<file path="src/rtl/sw_led_mode_ctrl.sv">
// Synchronised, debounced switch-code decoder driving one-hot LEDs in STATIC/BLINK/CHASE modes.
// Define SWLED_CHASE_EN to build the CHASE mode; without it the mode button toggles STATIC/BLINK.
module sw_led_mode_ctrl #(
  parameter int SW_W            = 2,
  parameter int DEBOUNCE_CYCLES = 1_250_000,
  parameter int BLINK_DIV       = 12_500_000
) (
  input  logic                 clk,
  input  logic                 rst_n,
  input  logic [SW_W-1:0]      sw,
  input  logic                 btn_mode,
  output logic [2**SW_W-1:0]   led,
  output logic [1:0]           mode,
  output logic [SW_W-1:0]      sw_stable,
  output logic                 code_change
);

  localparam int LED_W = 2**SW_W;
  localparam int NB    = SW_W + 1;
  localparam int CW    = $clog2(DEBOUNCE_CYCLES);
  localparam int PW    = $clog2(BLINK_DIV);

  typedef enum logic [1:0] {
    M_STATIC = 2'b00,
    M_BLINK  = 2'b01,
    M_CHASE  = 2'b10
  } mode_t;

  logic [NB-1:0]    raw;
  logic [NB-1:0]    sync1;
  logic [NB-1:0]    sync2;
  logic [NB-1:0]    stable;
  logic [CW-1:0]    db_cnt [NB];

  logic             btn_stable;
  logic             btn_prev;
  logic             btn_rise;
  logic [SW_W-1:0]  sw_prev;
  logic             code_chg;

  logic [PW-1:0]    pre_cnt;
  logic             tick;

  mode_t            state;
  logic             phase;
  logic             phase_next;
  logic [LED_W-1:0] sel;
  logic [LED_W-1:0] led_next;
`ifdef SWLED_CHASE_EN
  logic [LED_W-1:0] ptr;
  logic [LED_W-1:0] ptr_next;
`endif

  // The button shares the switch synchroniser/debouncer as the top bit.
  assign raw = {btn_mode, sw};

  always_ff @(posedge clk) begin
    if (!rst_n) begin
      sync1  <= '0;
      sync2  <= '0;
      stable <= '0;
      for (int i = 0; i < NB; i++) db_cnt[i] <= '0;
    end else begin
      sync1 <= raw;
      sync2 <= sync1;
      for (int i = 0; i < NB; i++) begin
        if (sync2[i] == stable[i]) begin
          db_cnt[i] <= '0;
        end else if (db_cnt[i] == CW'(DEBOUNCE_CYCLES - 1)) begin
          stable[i] <= sync2[i];
          db_cnt[i] <= '0;
        end else begin
          db_cnt[i] <= db_cnt[i] + 1'b1;
        end
      end
    end
  end

  assign sw_stable  = stable[SW_W-1:0];
  assign btn_stable = stable[SW_W];
  assign btn_rise   = btn_stable & ~btn_prev;
  assign code_chg   = (sw_stable != sw_prev);
  assign sel        = {{(LED_W-1){1'b0}}, 1'b1} << sw_stable;
  // A mode change swallows a coincident tick and restarts the prescaler.
  assign tick       = (pre_cnt == PW'(BLINK_DIV - 1)) && !btn_rise;
  assign mode       = state;

  always_comb begin
    phase_next = phase;
    if (btn_rise)  phase_next = 1'b1;
    else if (tick) phase_next = ~phase;
`ifdef SWLED_CHASE_EN
    ptr_next = ptr;
    if (btn_rise)                         ptr_next = sel;
    else if (state == M_CHASE && code_chg) ptr_next = sel;
    else if (state == M_CHASE && tick)     ptr_next = {ptr[LED_W-2:0], ptr[LED_W-1]};
`endif
    case (state)
      M_BLINK: led_next = phase_next ? sel : '0;
`ifdef SWLED_CHASE_EN
      M_CHASE: led_next = ptr_next;
`endif
      default: led_next = sel;
    endcase
  end

  always_ff @(posedge clk) begin
    if (!rst_n) begin
      state       <= M_STATIC;
      phase       <= 1'b1;
      led         <= '0;
      pre_cnt     <= '0;
      btn_prev    <= 1'b0;
      sw_prev     <= '0;
      code_change <= 1'b0;
`ifdef SWLED_CHASE_EN
      ptr         <= '0;
`endif
    end else begin
      btn_prev    <= btn_stable;
      sw_prev     <= sw_stable;
      code_change <= code_chg;
      phase       <= phase_next;
      led         <= led_next;
`ifdef SWLED_CHASE_EN
      ptr         <= ptr_next;
`endif
      if (btn_rise || tick) pre_cnt <= '0;
      else                  pre_cnt <= pre_cnt + 1'b1;
      if (btn_rise) begin
        case (state)
          M_STATIC: state <= M_BLINK;
`ifdef SWLED_CHASE_EN
          M_BLINK:  state <= M_CHASE;
`else
          M_BLINK:  state <= M_STATIC;
`endif
          default:  state <= M_STATIC;
        endcase
      end
    end
  end

endmodule

</file>
<file path="config.mk">
export PLATFORM = asap7
export DESIGN_NAME = sw_led_mode_ctrl
export DESIGN_NICKNAME = d
export VERILOG_FILES = /design/src/rtl/sw_led_mode_ctrl.sv
export SDC_FILE = /design/constraint.sdc
export NUM_CORES = 1
export LEC_CHECK = 0
export ABC_AREA = 1
export BUFFER_PORTS_ARGS = -buffer_cell BUFx2_ASAP7_75t_R
export CORE_ASPECT_RATIO = 0.8
export CORE_MARGIN = 1.2
export CORE_UTILIZATION = 30
export CORNER = WC
export DETAILED_ROUTE_END_ITERATION = 6
export GPL_TIMING_DRIVEN = 1
export PLACE_DENSITY = 0.54
export RECOVER_POWER = 100
export SLEW_MARGIN = 0
export SYNTH_ARGS = -nofsm -noshare
export SYNTH_HDL_FRONTEND = slang
export SYNTH_SLANG_ARGS = --single-unit
export TNS_END_PERCENT = 1
</file>
<file path="constraint.sdc">
# times in ps, capacitances in fF
create_clock -name clk -period 510 [get_ports clk]
set_input_delay 76.5 -clock clk [delete_from_list [all_inputs] [get_ports clk]]
set_output_delay 76.5 -clock clk [all_outputs]
set_load 5 [all_outputs]
</file>
<file path="asap7_excerpts/config.mk">
# Excerpt of asap7/config.mk
# A value set with ?= is a default, which the design's own settings replace.
export DONT_USE_CELLS          = *x1p*_ASAP7* *xp*_ASAP7*
export DONT_USE_CELLS          += SDF* ICG*
export MIN_ROUTING_LAYER       ?= M2
export MIN_CLK_ROUTING_LAYER   ?= M4
export MAX_ROUTING_LAYER       ?= M7
</file>
<file path="asap7_excerpts/tech.lef">
# Excerpt of asap7/lef/asap7_tech_1x_201209.lef
LAYER M1
  TYPE ROUTING ;
  DIRECTION VERTICAL ;
  PITCH 0.036 ;
  WIDTH 0.018 ;
END M1
LAYER M2
  TYPE ROUTING ;
  DIRECTION HORIZONTAL ;
  WIDTH 0.018 ;
  PITCH 0.045 0.036 ;
END M2
LAYER M3
  TYPE ROUTING ;
  DIRECTION VERTICAL ;
  PITCH 0.036 ;
  WIDTH 0.018 ;
END M3
LAYER M4
  TYPE ROUTING ;
  DIRECTION HORIZONTAL ;
  PITCH 0.048 ;
  WIDTH 0.024 ;
END M4
LAYER M5
  TYPE ROUTING ;
  DIRECTION VERTICAL ;
  PITCH 0.048 ;
  WIDTH 0.024 ;
END M5
LAYER M6
  TYPE ROUTING ;
  DIRECTION HORIZONTAL ;
  PITCH 0.064 ;
  WIDTH 0.032 ;
END M6
LAYER M7
  TYPE ROUTING ;
  DIRECTION VERTICAL ;
  PITCH 0.064 ;
  WIDTH 0.032 ;
  TYPE ROUTING ;
  DIRECTION VERTICAL ;
END M7
# Excerpt of asap7/lef/asap7sc7p5t_28_R_1x_220121a.lef
SITE asap7sc7p5t
  CLASS CORE ;
  SIZE 0.054 BY 0.270 ;
END asap7sc7p5t
</file>
<file path="asap7_excerpts/setRC.tcl">
# Excerpt of asap7/setRC.tcl
# Resistance in kohm and capacitance in fF, per um of wire. Final timing uses extracted values instead.
set_layer_rc -layer M2 -resistance 4.62311E-02 -capacitance 1.84542E-01
set_layer_rc -layer M3 -resistance 3.63251E-02 -capacitance 1.53955E-01
set_layer_rc -layer M4 -resistance 2.03083E-02 -capacitance 1.89434E-01
set_layer_rc -layer M5 -resistance 1.93005E-02 -capacitance 1.71593E-01
set_layer_rc -layer M6 -resistance 1.18619E-02 -capacitance 1.76146E-01
set_layer_rc -layer M7 -resistance 1.25311E-02 -capacitance 1.47030E-01
set_wire_rc -signal -resistance 3.23151E-02 -capacitance 1.73323E-01
set_wire_rc -clock -resistance 5.13971E-02 -capacitance 1.44549E-01
</file>
<file path="asap7_excerpts/cells.lib">
/* An excerpt, not the whole library; the values are those that the flow read. Cells: for some kinds
   of gate, the type with the most total area after synthesis of the first run. It also covers part
   of the worst setup path after layout of the first run. Some of that path's arcs have their delay
   table, with only the index points near the path's slews and loads. Of an arc's conditions, only
   those that set its delay on the path are kept. All files have the units and conditions of the
   first. Everything else is left out. */
/* asap7/lib/NLDM/asap7sc7p5t_INVBUF_RVT_SS_nldm_220122.lib.gz */
library (asap7sc7p5t_INVBUF_RVT_SS_nldm_211120) {
  delay_model : table_lookup;
  capacitive_load_unit (1,ff);
  leakage_power_unit : "1pW";
  time_unit : "1ps";
  voltage_unit : "1V";
  input_threshold_pct_fall : 50;
  input_threshold_pct_rise : 50;
  nom_temperature : 100;
  nom_voltage : 0.63;
  output_threshold_pct_fall : 50;
  output_threshold_pct_rise : 50;
  slew_lower_threshold_pct_fall : 10;
  slew_lower_threshold_pct_rise : 10;
  slew_upper_threshold_pct_fall : 90;
  slew_upper_threshold_pct_rise : 90;
  operating_conditions (PVT_0P63V_100C) {
    process : 1;
    temperature : 100;
    voltage : 0.63;
  }
  lu_table_template (delay_template_7x7_x1) {
    variable_1 : input_net_transition;
    variable_2 : total_output_net_capacitance;
  }
  cell (INVx6_ASAP7_75t_R) {
    area : 0.11664;
    pin (Y) {
      direction : output;
      function : "!A";
      timing () {
        related_pin : "A";
        timing_sense : negative_unate;
        timing_type : combinational;
        cell_rise (delay_template_7x7_x1) {
          index_1 ("20, 40, 80");
          index_2 ("5.76, 11.52, 23.04, 46.08");
          values ( \
            "16.4209, 22.6516, 35.1772, 60.0398", \
            "21.8845, 30.0343, 42.7221, 67.4608", \
            "28.8694, 40.3867, 57.0058, 82.5878" \
          );
        }
      }
    }
    pin (A) {
      direction : input;
      capacitance : 3.23191;
      rise_capacitance : 3.23191;
      fall_capacitance : 3.22813;
    }
  }
}
/* asap7/lib/NLDM/asap7sc7p5t_OA_RVT_SS_nldm_211120.lib.gz */
library (asap7sc7p5t_OA_RVT_SS_nldm_211120) {
  lu_table_template (delay_template_7x7_x1) {
    variable_1 : input_net_transition;
    variable_2 : total_output_net_capacitance;
  }
  cell (OAI21x1_ASAP7_75t_R) {
    area : 0.11664;
    pin (Y) {
      direction : output;
      function : "(!A1 * !A2) + (!B)";
      timing () {
        related_pin : "B";
        timing_sense : negative_unate;
        timing_type : combinational;
        when : "(!A1 * A2)";
        cell_fall (delay_template_7x7_x1) {
          index_1 ("40, 80, 160");
          index_2 ("0.72, 1.44, 2.88");
          values ( \
            "21.2404, 25.5968, 32.918", \
            "27.8851, 33.9448, 43.7124", \
            "37.1255, 45.199, 58.4517" \
          );
        }
      }
    }
    pin (A1) {
      direction : input;
      capacitance : 1.02824;
      rise_capacitance : 1.02824;
      fall_capacitance : 1.01848;
    }
    pin (A2) {
      direction : input;
      capacitance : 0.874367;
      rise_capacitance : 0.874367;
      fall_capacitance : 0.872499;
    }
    pin (B) {
      direction : input;
      capacitance : 1.16756;
      rise_capacitance : 1.16664;
      fall_capacitance : 1.16756;
    }
  }
}
/* asap7/lib/NLDM/asap7sc7p5t_SEQ_RVT_SS_nldm_220123.lib */
library (asap7sc7p5t_SEQ_RVT_SS_nldm_220123) {
  cell (DFFHQNx1_ASAP7_75t_R) {
    area : 0.2916;
    leakage_power () {
      value : 3148.24;
    }
    pin (QN) {
      direction : output;
      function : "IQN";
    }
    pin (CLK) {
      direction : input;
      capacitance : 0.446638;
      rise_capacitance : 0.446567;
      fall_capacitance : 0.446638;
    }
    pin (D) {
      direction : input;
      capacitance : 0.524726;
      rise_capacitance : 0.524726;
      fall_capacitance : 0.518657;
    }
    ff (IQN,IQNN) {
      clocked_on : "CLK";
      next_state : "!D";
    }
  }
}
/* asap7/lib/NLDM/asap7sc7p5t_SIMPLE_RVT_SS_nldm_211120.lib.gz */
library (asap7sc7p5t_SIMPLE_RVT_SS_nldm_211120) {
  lu_table_template (delay_template_7x7_x1) {
    variable_1 : input_net_transition;
    variable_2 : total_output_net_capacitance;
  }
  cell (NAND2x1_ASAP7_75t_R) {
    area : 0.08748;
    leakage_power () {
      value : 1019.9;
    }
    pin (Y) {
      direction : output;
      function : "(!A) + (!B)";
    }
    pin (A) {
      direction : input;
      capacitance : 0.924899;
      rise_capacitance : 0.924899;
      fall_capacitance : 0.89242;
    }
    pin (B) {
      direction : input;
      capacitance : 0.924444;
      rise_capacitance : 0.924352;
      fall_capacitance : 0.924444;
    }
  }
  cell (NAND2x2_ASAP7_75t_R) {
    area : 0.1458;
    pin (Y) {
      direction : output;
      function : "(!A) + (!B)";
      timing () {
        related_pin : "B";
        timing_sense : negative_unate;
        timing_type : combinational;
        cell_rise (delay_template_7x7_x1) {
          index_1 ("20, 40, 80");
          index_2 ("2.88, 5.76");
          values ( \
            "22.496, 32.0957", \
            "29.5775, 39.4848", \
            "39.5017, 52.8463" \
          );
        }
      }
    }
    pin (A) {
      direction : input;
      capacitance : 1.79122;
      rise_capacitance : 1.79122;
      fall_capacitance : 1.73033;
    }
    pin (B) {
      direction : input;
      capacitance : 1.91095;
      rise_capacitance : 1.91095;
      fall_capacitance : 1.90864;
    }
  }
  cell (NOR2x1_ASAP7_75t_R) {
    area : 0.08748;
    leakage_power () {
      value : 1352.53;
    }
    pin (Y) {
      direction : output;
      function : "(!A * !B)";
    }
    pin (A) {
      direction : input;
      capacitance : 0.940205;
      rise_capacitance : 0.913092;
      fall_capacitance : 0.940205;
    }
    pin (B) {
      direction : input;
      capacitance : 0.955654;
      rise_capacitance : 0.955654;
      fall_capacitance : 0.953931;
    }
  }
  cell (NOR2x2_ASAP7_75t_R) {
    area : 0.1458;
    pin (Y) {
      direction : output;
      function : "(!A * !B)";
      timing () {
        related_pin : "A";
        timing_sense : negative_unate;
        timing_type : combinational;
        cell_fall (delay_template_7x7_x1) {
          index_1 ("20, 40");
          index_2 ("1.44, 2.88, 5.76");
          values ( \
            "17.3394, 21.0261, 28.1682", \
            "23.4837, 28.217, 35.8655" \
          );
        }
      }
    }
    pin (A) {
      direction : input;
      capacitance : 1.81013;
      rise_capacitance : 1.75854;
      fall_capacitance : 1.81013;
    }
    pin (B) {
      direction : input;
      capacitance : 1.92722;
      rise_capacitance : 1.92722;
      fall_capacitance : 1.9247;
    }
  }
}
</file>
* Word-level counts from Yosys, hierarchy flattened
Memories as Yosys holds them, arrays and structs flattened.
Index checks and enable logic that the tools add are counted.
** Storage, ports and cells
- Register bits :: 44
- Bits in writable memories :: 63
- Input port bits :: 5
- Output and inout port bits :: 9
- Logic and storage cells :: 99
- Memories kept :: 1
** Operators by class
- Add/subtract/negate cells :: 4
- Eq/ne operators :: 9
- Shift operators :: 1
- Muxes and demuxes :: 48
- Bitwise logic cells :: 16
- Reduce and logical (&&, ||, !) cells :: 8
** Memory list
- db_cnt :: words 3, width 21, read ports 3, clocked after Yosys merged registers in 0, write ports 3, RTL line 33 : logic [CW-1:0] db_cnt [NB];
** Operators with widths (number)
- $mux W21 :: 9
- $add A21 B1 Y21 const B :: 3
- $eq A21 B21 Y1 const B :: 3
- $mux W1 :: 37
- $add A24 B1 Y24 const B :: 1
- $eq A24 B24 Y1 const B :: 1
- $or A1 B1 Y1 :: 9
- $mux W4 :: 2
- $not A1 Y1 :: 6
- $reduce_and A2 Y1 :: 3
- $shl A1 B2 Y4 const A :: 1
- $eq A1 B1 Y1 :: 3
- $eq A2 B1 Y1 const B :: 1
- $logic_not A2 Y1 :: 1
- $ne A2 B2 Y1 :: 1
- $reduce_or A2 Y1 :: 1
- $and A1 B1 Y1 :: 1
- $logic_and A1 B1 Y1 :: 1
- $logic_not A1 Y1 :: 1
- $logic_or A1 B1 Y1 :: 1

* Logic depth before layout (Yosys ltp)
Gate-level depths: netlist of the first run.
- Depth in word-level cells :: 8
- Mapped depth :: 11
- Mapped depth without buffers :: 10

* Worst setup path before layout of the first run
Ideal clock, no wire load.
- Kind :: register -> register
- Start :: register stable[2]
- End :: register pre_cnt[19]
- Library setup time :: 30.0 ps
- Data arrival time :: 374.7 ps
- Required time :: 480.0 ps
- Path slack :: 105.3 ps
- Cell stages (with the launch flop) :: 11
- Buffers on the path :: 1
- Period minus slack after synthesis :: 404.7 ps
- Path through :: DFFHQNx1 NOR2x2 NOR2x1 NAND2x1 NOR2x2 NAND2x2 NAND2x2 INVx6 BUFx12f OAI21x1 NOR2x2
** Between the ends
- Longest elaborated chain between the ends :: 5
** Ends and longest elaborated chain
- start: declaration :: RTL line 32 : logic [NB-1:0] stable;
- start signal: indexed assignment :: RTL line 70 : stable[i] <= sync2[i];
- $and A1 B1 Y1 * :: RTL line 81 : assign btn_rise = btn_stable & ~btn_prev;
- $logic_not A1 Y1 :: RTL line 85 : assign tick = (pre_cnt == PW'(BLINK_DIV - 1)) && !btn_rise;
- $logic_and A1 B1 Y1 :: RTL line 85
- $logic_or A1 B1 Y1 * :: RTL line 128 : if (btn_rise || tick) pre_cnt <= '0;
- $reduce_or A2 Y1 (no line) *
- end signal: assignment :: RTL line 129 : else pre_cnt <= pre_cnt + 1'b1;
- end: declaration :: RTL line 41 : logic [PW-1:0] pre_cnt;
Mark *: on every way between the ends. The rest lies on a longest branch, timed or not.
A chain may end at the register's enable or synchronous reset.

* Worst setup path in the final report of the first run
- Start :: register stable[2]
- End :: register pre_cnt[20]
Same word-level chain as after synthesis.

* Use of the excerpt's cells after synthesis of the first run
** Cells by type
- DFFHQNx1 :: number 106, total area 30.910 um^2
- NAND2x1 :: number 80, total area 6.998 um^2
- NOR2x1 :: number 76, total area 6.648 um^2
- OAI21x1 :: number 33, total area 3.849 um^2
- NOR2x2 :: number 10, total area 1.458 um^2
- NAND2x2 :: number 9, total area 1.312 um^2
- INVx6 :: number 1, total area 0.117 um^2
- other types (27) :: number 296, total area 27.687 um^2
- all cells :: number 611, total area 78.980 um^2

* Slew, load and delay along the final worst setup path of the first run
With extracted wires. A load is pins plus wire; the timer also models wire resistance, so a delay can differ from the table's value at that load.
** Start of the path
- Kind :: register -> register
- Launch clock arrival :: 98.2 ps
** Arcs
- DFFHQNx1 :: pins CLK -> QN, edge in and out rise -> fall, input wire delay 0.0 ps, slew at the input 47.3 ps, fanout 5, output load 4.83 fF, cell delay 117.2 ps, output arrival 215.4 ps
- NOR2x1 :: pins A -> Y, edge in and out fall -> rise, input wire delay 0.5 ps, slew at the input 76.9 ps, fanout 4, output load 4.61 fF, cell delay 56.9 ps, output arrival 272.8 ps
- NOR2x1 :: pins B -> Y, edge in and out rise -> fall, input wire delay 0.6 ps, slew at the input 81.7 ps, fanout 1, output load 1.09 fF, cell delay 31.9 ps, output arrival 305.3 ps
- NAND2x1 :: pins B -> Y, edge in and out fall -> rise, input wire delay 0.1 ps, slew at the input 31.0 ps, fanout 1, output load 1.85 fF, cell delay 28.9 ps, output arrival 334.3 ps
- NOR2x2 :: pins A -> Y, edge in and out rise -> fall, input wire delay 0.2 ps, slew at the input 39.0 ps, fanout 2, output load 3.32 fF, cell delay 29.0 ps, output arrival 363.4 ps
- NAND2x2 :: pins B -> Y, edge in and out fall -> rise, input wire delay 0.1 ps, slew at the input 29.2 ps, fanout 3, output load 3.44 fF, cell delay 27.5 ps, output arrival 391.1 ps
- NAND2x2 :: pins B -> Y, edge in and out rise -> fall, input wire delay 0.3 ps, slew at the input 40.1 ps, fanout 8, output load 10.93 fF, cell delay 41.6 ps, output arrival 432.9 ps
- INVx6 :: pins A -> Y, edge in and out fall -> rise, input wire delay 1.6 ps, slew at the input 68.5 ps, fanout 15, output load 15.35 fF, cell delay 41.7 ps, output arrival 476.3 ps
- OAI21x1 :: pins B -> Y, edge in and out rise -> fall, input wire delay 2.9 ps, slew at the input 56.3 ps, fanout 1, output load 2.16 fF, cell delay 33.1 ps, output arrival 512.3 ps
- NOR2x2 :: pins B -> Y, edge in and out fall -> rise, input wire delay 0.2 ps, slew at the input 42.9 ps, fanout 1, output load 0.64 fF, cell delay 17.5 ps, output arrival 530.0 ps
** At the end point
- Data arrival time :: 530.1 ps
- Required time :: 588.1 ps
- Path slack :: 58.1 ps

==> impl_metrics.py, run 1 <==
metrics = {
    "clock_tree": {
        "clkSinkCount": 106,
        "cts-htree-levels": 3,
        "ctsRootBufferMaster": "BUFx4",
        "clkTransAtPathRegs_ps": 47,
        "tritoncts": "done",
        "cts_buffer_depth": 2,
        "clk_latency_ps": 99,
        "numCtsBuffers": 9,
    },
    "power": {
        "p_sw_frac": 0.235,
        "seqPwrFrac": 0.610,
        "pwr-share-comb": 0.031,
        "ir_drop_uv": 1490,
        "totalPowerFinal_mw": 0.319,
        "p_leak_nw": 973,
        "netSwitchingPower_mw": 0.0748,
        "powerDensity_nw_per_um2": 3800,
        "p_int_mw": 0.243,
        "p_clk_frac": 0.359,
    },
    "hold_path": {
        "hp-class": "input port to flop",
    },
    "die": {
        "die_y_um": 16.9,
        "io_pins": 14,
        "initial_core_util": 0.305,
        "die-width_um": 20.5,
        "dieArea_um2": 347,
        "rows": 53,
        "core_area_um2": 259,
    },
    "placement": {
        "portBuffers": 12,
        "pre_cts_slack_ps": 82.0,
        "gp_congestion": 0.536,
        "place_hpwl_um": 850,
    },
    "synthesis": {
        "syn_area_per_cell_um2": 0.129,
        "syn_inst": 611,
        "synth_simple_gate_area_share": 0.407,
        "yosysSeqAreaShare": 0.391,
        "syn_nets": 616,
        "ys_warn_count": 1,
        "yosysTopAreaCell": "DFFHQNx1",
        "synthArstFlopShare": 0,
        "synth_flop_cell": "DFFHQNx1",
        "synth_compound_area_frac": 0.111,
        "synth_seq_cells": 106,
        "synth_comb_area_leader": "simple AND/OR/NAND/NOR gates",
        "syn-cell-area_um2": 79.0,
        "synth_area_leaders": "DFFHQNx1 (39%), NAND2x1 (8.9%), NOR2x1 (8.4%)",
        "synth_xor_area_frac": 0.0223,
        "synth_top_area_frac": 0.391,
        "ys_types": 34,
        "synthAdderAreaFrac": 0,
    },
    "sta": {
        "finalWorstSetupSlack_ps": 58.1,
        "setup_tns_ps": 0,
        "fin_crit_ps": 452,
        "setup-violations-final": 0,
        "worst_pin_slew_ps": 158,
        "max_slew_margin": 0.507,
        "drv_slew": 0,
        "finalCritPeriodShare": 0.886,
        "hold_viol": 0,
        "max_freq_ghz": 2.21,
        "finClkSkew_ps": 8.17,
        "rsz0062_at_grt": "false",
    },
    "route": {
        "drt-vias-per-instance": 6.04,
        "num_vias": 4462,
        "top_layer": "M5",
        "m3_length_um": 513,
        "ant_nets": 0,
        "totalWireLength_um": 1110,
        "first_iter_violations": 71,
        "post_drt_wl_per_cell_um": 1.50,
        "drt_first_pass_iters": 2,
        "wl_m2_um": 529,
        "m4_length_um": 44,
        "drcViolationCount": 0,
    },
    "cells_and_area": {
        "layout.nets": 633,
        "drive_above_1_share": 0.220,
        "fillers": 1142,
        "multiInputGateArea_um2": 42.4,
        "insertedDiodeCount": 0,
        "area_delta_synth_final_pct": 6.11,
        "register_area_um2": 30.9,
    },
    "global_routing": {
        "track_usage": 0.0409,
        "grt_pass1_wl_um": 1910,
        "first_global_vias": 4278,
        "grt_max_degree": 22,
        "grt_remaining_overflow": 0,
    },
    "critical_path": {
        "required_ps": 588,
        "path_cells": "NOR2x1 -> NOR2x1 -> NAND2x1 -> NOR2x2 -> NAND2x2 -> NAND2x2 -> INVx6 -> OAI21x1 -> NOR2x2",
        "criticalPathCategory": "flop to flop",
        "slowest_delay_ps": 117,
        "end_kind": "flop",
        "cp.buffers_inverters": 1,
        "crit_path_start_kind": "flop",
        "arrival_ps": 530,
        "critPathSlowestCell": "DFFHQNx1",
        "cp_max_fo": 15,
        "cpLargestDelayFamily": "simple AND/OR/NAND/NOR gates",
        "r2r_slack_ps": 58,
    },
    "run_status": {
        "outcome": "finished clean",
    },
    "flow_run": {
        "cap_violations": 0,
    },
}
-- metrics by stage --
stage / area, um^2 / hold slack (ps) / utilization / std cells
floorplan: 79.0 / 71.7 / - / 611
global placement: 82.0 / 72.8 / 0.317 / 720
detailed placement: 82.0 / 73.3 / 0.317 / 720
CTS: 84.0 / 0.719 / 0.325 / 738
global route: 83.8 / 18.5 / 0.324 / 739
finish: 83.8 / 23.2 / 0.324 / 739
-- path summary, 6_finish.rpt --
kind             start     endpoint  cells past startpoint
max          stable[2]  pre_cnt[20]                      9
min              rst_n    stable[2]                      3
max reg2reg  stable[2]  pre_cnt[20]                      9
min reg2reg   sync1[1]     sync2[1]                      1
-- layout make-up --
class | count | share of cell area
tie | 1 | 0.000522
tap | 106 | 0.0369
inverter | 87 | 0.0473
clock buffer | 10 | 0.0162
sequential | 106 | 0.369
multi-input combinational | 403 | 0.506
timing repair buffer | 20 | 0.0174
clock inverter | 6 | 0.00678
-- per-layer routing --
metal / vias to the layer above / GRT usage
M1: 1955 / -
M2: 2420 / 0.0983
M3: 71 / 0.0768
M4: 16 / 0.0128
M5: 0 / 0.0114
M6: 0 / 0
M7: - / 0
-- cells by family after synthesis --
| kind of cell | Yosys count |
|---|---|
| simple gates | 313 |
| other cells | 1 |
| compound gates | 79 |
| flops | 106 |
| xor+xnor | 11 |
| buf+inv | 101 |
-- tightest hold or removal path: cells and delay by family --
kind,cells,cell delay (ps)
buf+inv,1,41
compound gates,2,30
-- synth_stat cells (10+ instances only) --
master / number
DFFHQNx1: 106
NAND2x1: 80
AOI21x1: 22
AND3x1: 42
NOR2x2: 10
NOR2x1: 76
NOR3x1: 11
INVx1: 80
OAI21x1: 33
AND2x2: 29
OA21x2: 15
-- flip-flops by register name (all words and copies together), names as in the netlist --
name / count
sw_prev: 2
db_cnt: 63
led: 4
mode: 1
phase: 1
code_change: 1
sync1: 3
btn_prev: 1
stable: 3
pre_cnt: 24
sync2: 3
-- power by group through the flow --
stage / Sequential, mW / Combinational, mW / Clock (mW)
after floorplan: 0.203 / 0.00912 / 0
after global placement: 0.203 / 0.00969 / 0
after detailed placement: 0.203 / 0.00973 / 0
after CTS: 0.194 / 0.00995 / 0.118
after global routing: 0.194 / 0.0105 / 0.124
final: 0.194 / 0.00987 / 0.114
-- what timing repair did --
item                                   in CTS  in global routing
endpoints found under the hold margin       2                  1
resized for setup                           0                  0
hold buffers                                2                  1
setup buffers                               0                  0
-- cell usage in the layout, fill, tap and decap left out, drive strengths merged --
cell type	instances
NAND2	89
AO21	9
OR3	9
OR4	4
NOR2	86
TIELO	1
OAI21	33
AND4	8
XOR2	7
AOI21	22
XNOR2	4
NAND3	12
OR2	9
INV	93
NOR3	13
BUF	30
OA21	15
DFFHQN	106
AND2	29
AND3	54
(Power assumes the default switching activity.)
==> run 2: changes to the inputs <==
--- a/config.mk
+++ b/config.mk
@@ -13,6 +13,7 @@
 export CORNER = WC
 export DETAILED_ROUTE_END_ITERATION = 6
 export GPL_TIMING_DRIVEN = 1
+export MAX_ROUTING_LAYER = M5
 export PLACE_DENSITY = 0.54
 export RECOVER_POWER = 100
 export SLEW_MARGIN = 0
==> constraint.sdc (replaced) <==
# times in ps, capacitances in fF
create_clock -name clk -period 510 [get_ports clk]
set_input_delay 102 -clock clk [delete_from_list [all_inputs] [get_ports clk]]
set_output_delay 102 -clock clk [all_outputs]
set_load 5 [all_outputs]
==> run 2 against run 1 <==
  * Hold slack better by 3.1 ps
  * Combinational power down 3.7%
  * Critical path depth is 2 lower
  * Flip-flop and latch count unchanged
  * Critical endpoint is now db_cnt[2][14]
==> impl_metrics.py, run 2 (synthesized netlist as in run 1, its figures left out) <==
metrics = {
    "run_status": {
        "outcome": "finished clean",
    },
    "placement": {
        "dp_cells": 720,
        "gp_congestion": 0.584,
        "place_hpwl_um": 863,
        "portBuffers": 12,
        "placed_area_um2": 82.0,
    },
    "sta": {
        "rsz0062_at_grt": "false",
        "setup_tns_ps": 0,
        "max_freq_ghz": 2.16,
        "finClkSkew_ps": 8.85,
        "hold_viol": 0,
        "fin_crit_ps": 464,
        "max_slew_margin": 0.532,
        "setup-violations-final": 0,
        "worst_pin_slew_ps": 150,
        "drv_slew": 0,
        "finalCritPeriodShare": 0.909,
    },
    "cells_and_area": {
        "multiInputGateArea_um2": 42.2,
        "fillers": 1157,
        "layout_common_cells": "DFFHQNx1 (106), INVx1 (81), NAND2x1 (81)",
        "top_regs": "db_cnt: 63 flops, pre_cnt: 24 flops, led: 4 flops",
        "drive_above_1_share": 0.213,
        "regMostFlops": "db_cnt",
        "largest_reg_flops": 63,
        "final_common_cell": "DFFHQNx1",
        "register_area_um2": 30.9,
        "area_delta_synth_final_pct": 5.87,
        "layout.nets": 630,
        "fin_area_um2": 83.6,
        "insertedDiodeCount": 0,
        "final_cells": 736,
        "final_util": 0.323,
    },
    "clock_tree": {
        "clkTransAtPathRegs_ps": 48,
        "clkSinkCount": 106,
        "cts-htree-levels": 3,
        "tritoncts": "done",
        "clk_latency_ps": 100,
        "cts_buffer_depth": 2,
        "ctsRootBufferMaster": "BUFx4",
        "cts_setup_buffers": 0,
        "cts.repair.resized": 0,
        "ctsHoldBuffers": 0,
        "numCtsBuffers": 9,
    },
    "route": {
        "post_drt_wl_per_cell_um": 1.52,
        "totalWireLength_um": 1120,
        "num_vias": 4447,
        "wl_m2_um": 545,
        "drcViolationCount": 0,
        "m4_length_um": 52,
        "first_iter_violations": 65,
        "ant_nets": 0,
        "drt-vias-per-instance": 6.04,
        "m3_length_um": 507,
        "drt_first_pass_iters": 4,
    },
    "critical_path": {
        "crit_path_start_kind": "flop",
        "cp_max_fo": 6,
        "end_kind": "flop",
        "required_ps": 589,
        "arrival_ps": 543,
        "criticalPathCategory": "flop to flop",
        "cp-startpoint": "db_cnt[2][0]",
        "r2r_start": "db_cnt[2][0]",
    },
    "power": {
        "pwr-share-comb": 0.029,
        "p_sw_frac": 0.220,
        "p_int_mw": 0.254,
        "ir_drop_uv": 1470,
        "netSwitchingPower_mw": 0.0720,
        "p_leak_nw": 975,
        "seqPwrFrac": 0.594,
        "p_clk_frac": 0.377,
        "powerDensity_nw_per_um2": 3910,
    },
    "die": {
        "die-width_um": 20.5,
        "core_area_um2": 259,
        "dieArea_um2": 347,
        "die_y_um": 16.9,
        "io_pins": 14,
        "initial_core_util": 0.305,
        "rows": 53,
    },
    "flow_run": {
        "cap_violations": 0,
    },
    "global_routing": {
        "grt_pass1_wl_um": 1950,
        "first_global_vias": 4355,
        "track_usage": 0.0549,
        "grt_max_degree": 22,
        "grt_remaining_overflow": 0,
    },
    "hold_path": {
        "hp-class": "input port to flop",
        "min_from": "btn_mode",
    },
}
## run 2: final timing paths
check | to | slack (ps) | cells after the start
worst max-delay path | db_cnt[2][14] | 46 | 7
worst max register to register | db_cnt[2][14] | 46 | 7
worst min-delay path | sync1[2] | 26 | 2
worst min register to register | sync2[0] | 73 | 1
## run 2: power by group through the flow
stage	logic (mW)	registers, mW	clock network, mW
floorplan	0.00912	0.203	0
global placement	0.00960	0.203	0
detailed placement	0.00974	0.203	0
CTS	0.00976	0.194	0.127
global route	0.0101	0.194	0.133
finish	0.00950	0.194	0.123
## run 2: worst max-delay path: stages, from the launching register on
cell and delay (ps):
DFFHQNx1 106, NOR2x2 34, NAND2x1 50, NOR2x1 58
NAND3x1 62, NOR2x1 44, NAND2x1 40, AND3x2 48
## run 2: final cells by class
type                    count  share of cell area
clock buffers              13              0.0220
inverters                  87              0.0474
tie cells                   1            0.000523
multi-input cells         403               0.505
clock inverters             3             0.00366
repair buffers             17              0.0148
flip-flops and latches    106               0.370
well taps                 106              0.0370
## run 2: per-layer routing
layer	GRT usage	vias up	share of wire
M6	-	0	0
M7	-	-	0
M5	0.00930	0	0.015
M4	0.0160	14	0.046
M2	0.102	2412	0.49
M3	0.0781	72	0.45
M1	-	1949	-
## run 2: through the flow
stage / power, mW / worst slack, ps / hold slack, ps
2_1_floorplan: 0.212 / 105 / 71.7
3_3_place_gp: 0.213 / 77.6 / 75.0
3_5_place_dp: 0.213 / 69.1 / 74.2
4_1_cts: 0.331 / 58.4 / 21.5
5_1_grt: 0.338 / 24.5 / 15.1
6_report: 0.327 / 46.4 / 26.3
==> run 3: changes to the inputs <==
--- a/config.mk
+++ b/config.mk
@@ -7,14 +7,16 @@
 export LEC_CHECK = 0
 export ABC_AREA = 1
 export BUFFER_PORTS_ARGS = -buffer_cell BUFx2_ASAP7_75t_R
+export CELL_PAD_IN_SITES_DETAIL_PLACEMENT = 1
+export CELL_PAD_IN_SITES_GLOBAL_PLACEMENT = 1
 export CORE_ASPECT_RATIO = 0.8
 export CORE_MARGIN = 1.2
-export CORE_UTILIZATION = 30
+export CORE_UTILIZATION = 35
 export CORNER = WC
 export DETAILED_ROUTE_END_ITERATION = 6
 export GPL_TIMING_DRIVEN = 1
 export MAX_ROUTING_LAYER = M5
-export PLACE_DENSITY = 0.54
+export PLACE_DENSITY_LB_ADDON = 0.1
 export RECOVER_POWER = 100
 export SLEW_MARGIN = 0
 export SYNTH_ARGS = -nofsm -noshare
==> run 3 against run 2 <==
  * Critical path type unchanged
  * Die area fell by 13%
  * Flip-flop and latch count stayed put
  * Total power fell by 3.8%
  * Fmax shrank 0.30%
  * First-iteration DRC count down 6.2%
==> impl_metrics.py, run 3 (synthesized netlist as in run 1, its figures left out) <==
metrics = {
    "placement": {
        "place_hpwl_um": 920,
        "pre_cts_slack_ps": 68.3,
        "dp_cells": 714,
        "portBuffers": 12,
        "gp_congestion": 0.543,
    },
    "sta": {
        "max_slew_margin": 0.518,
        "hold_viol": 0,
        "drv_slew": 0,
        "setup-violations-final": 0,
        "fin_crit_ps": 465,
        "finalCritPeriodShare": 0.912,
        "max_freq_ghz": 2.15,
        "finalWorstSetupSlack_ps": 45.1,
        "finClkSkew_ps": 7.41,
        "setup_tns_ps": 0,
        "rsz0062_at_grt": "false",
        "worst_pin_slew_ps": 154,
    },
    "die": {
        "dieArea_um2": 304,
        "initial_core_util": 0.357,
        "die-width_um": 19.2,
        "rows": 49,
        "io_pins": 14,
        "die_y_um": 15.8,
        "core_area_um2": 221,
    },
    "critical_path": {
        "r2r_slack_ps": 45,
        "crit_path_start_kind": "flop",
        "ff2ff_path_depth": 9,
        "end_kind": "flop",
        "arrival_ps": 542,
        "reg2reg_to": "pre_cnt[19]",
        "cp_max_fo": 15,
        "required_ps": 587,
        "cp-startpoint": "stable[2]",
        "criticalPathCategory": "flop to flop",
        "r2r_start": "stable[2]",
    },
    "route": {
        "drt-vias-per-instance": 6.02,
        "m4_length_um": 38,
        "wl_m2_um": 602,
        "first_iter_violations": 61,
        "ant_nets": 0,
        "m3_length_um": 535,
        "drcViolationCount": 0,
        "totalWireLength_um": 1190,
        "drt_first_pass_iters": 2,
        "num_vias": 4398,
        "post_drt_wl_per_cell_um": 1.63,
    },
    "clock_tree": {
        "cts-htree-levels": 3,
        "clkSinkCount": 106,
        "numCtsBuffers": 9,
        "ctsRootBufferMaster": "BUFx4",
        "cts_buffer_depth": 2,
        "cts_setup_buffers": 0,
        "ctsHoldBuffers": 0,
        "tritoncts": "done",
        "cts.repair.resized": 0,
        "clkTransAtPathRegs_ps": 46,
        "clk_latency_ps": 99,
    },
    "power": {
        "powerDensity_nw_per_um2": 3790,
        "p_leak_nw": 969,
        "ir_drop_uv": 1340,
    },
    "global_routing": {
        "grt_pass1_wl_um": 2060,
        "first_global_vias": 4532,
        "grt_remaining_overflow": 0,
        "track_usage": 0.0671,
        "grt_max_degree": 22,
    },
    "hold_path": {
        "min_from": "btn_mode",
        "min_path_cells": 2,
        "min_to": "sync1[2]",
        "hp-class": "input port to flop",
    },
    "cells_and_area": {
        "final_util": 0.375,
        "top_regs": "db_cnt: 63 flops, pre_cnt: 24 flops, led: 4 flops",
        "area_delta_synth_final_pct": 5.28,
        "layout.nets": 632,
        "insertedDiodeCount": 0,
        "drive_above_1_share": 0.214,
        "final_cells": 730,
        "layout_common_cells": "DFFHQNx1 (106), NAND2x1 (82), INVx1 (81)",
        "largest_reg_flops": 63,
        "regMostFlops": "db_cnt",
        "final_common_cell": "DFFHQNx1",
    },
    "flow_run": {
        "cap_violations": 0,
    },
    "run_status": {
        "outcome": "finished clean",
    },
}
-- run 3: critical path, cell delays in order, from the launching register on --
cell	delay, ps
DFFHQNx1	118
NOR2x1	59
NOR2x1	32
NAND2x1	29
NOR2x2	27
NAND2x1	36
NAND2x2	47
INVx6	41
OAI21x1	33
NOR2x2	17
-- run 3: final cells by class --
type / count / area (um^2)
clock buffer: 14 / 1.63
clock inverter: 2 / 0.190
timing repair buffer: 19 / 1.39
multi-input combinational: 403 / 42.2
tap: 98 / 2.86
fill: 1316 / 138
tie: 1 / 0.0437
inverter: 87 / 3.97
sequential: 106 / 30.9
-- run 3: worst max path at each step --
stage	end	slack [ps]	cells after the start
global placement	pre_cnt[19]	76	7
floorplan	pre_cnt[19]	105	10
finish	pre_cnt[19]	45	9
CTS	sw_stable[0]	57	3
detailed placement	pre_cnt[19]	68	7
global route	pre_cnt[20]	26	9
-- run 3: where the power goes --
| part | internal (mW) | switching (mW) | total (mW) | leakage (nW) |
|---|---|---|---|---|
| Clock | 0.0467 | 0.0639 | 0.111 | 31.2 |
| Combinational | 0.00334 | 0.00568 | 0.00969 | 669 |
| Sequential | 0.193 | 0.00109 | 0.194 | 269 |
-- run 3: layer usage --
metal | share of wire | vias up | global-route usage
M1 | - | 1953 | -
M2 | 0.51 | 2376 | 0.128
M3 | 0.45 | 56 | 0.0956
M4 | 0.032 | 13 | 0.0164
M5 | 0.013 | 0 | 0.0121
M6 | 0 | 0 | -
M7 | 0 | - | -
-- run 3: through the flow --
stage / hold WS, ps / cell area, um^2 / total power [mW]
after global placement: 73.8 / 81.9 / 0.213
after detailed placement: 74.1 / 81.9 / 0.213
final: 28.6 / 83.1 / 0.315
after CTS: 23.6 / 83.7 / 0.319
after floorplan: 71.7 / 79.0 / 0.212
after global routing: 18.8 / 83.1 / 0.324
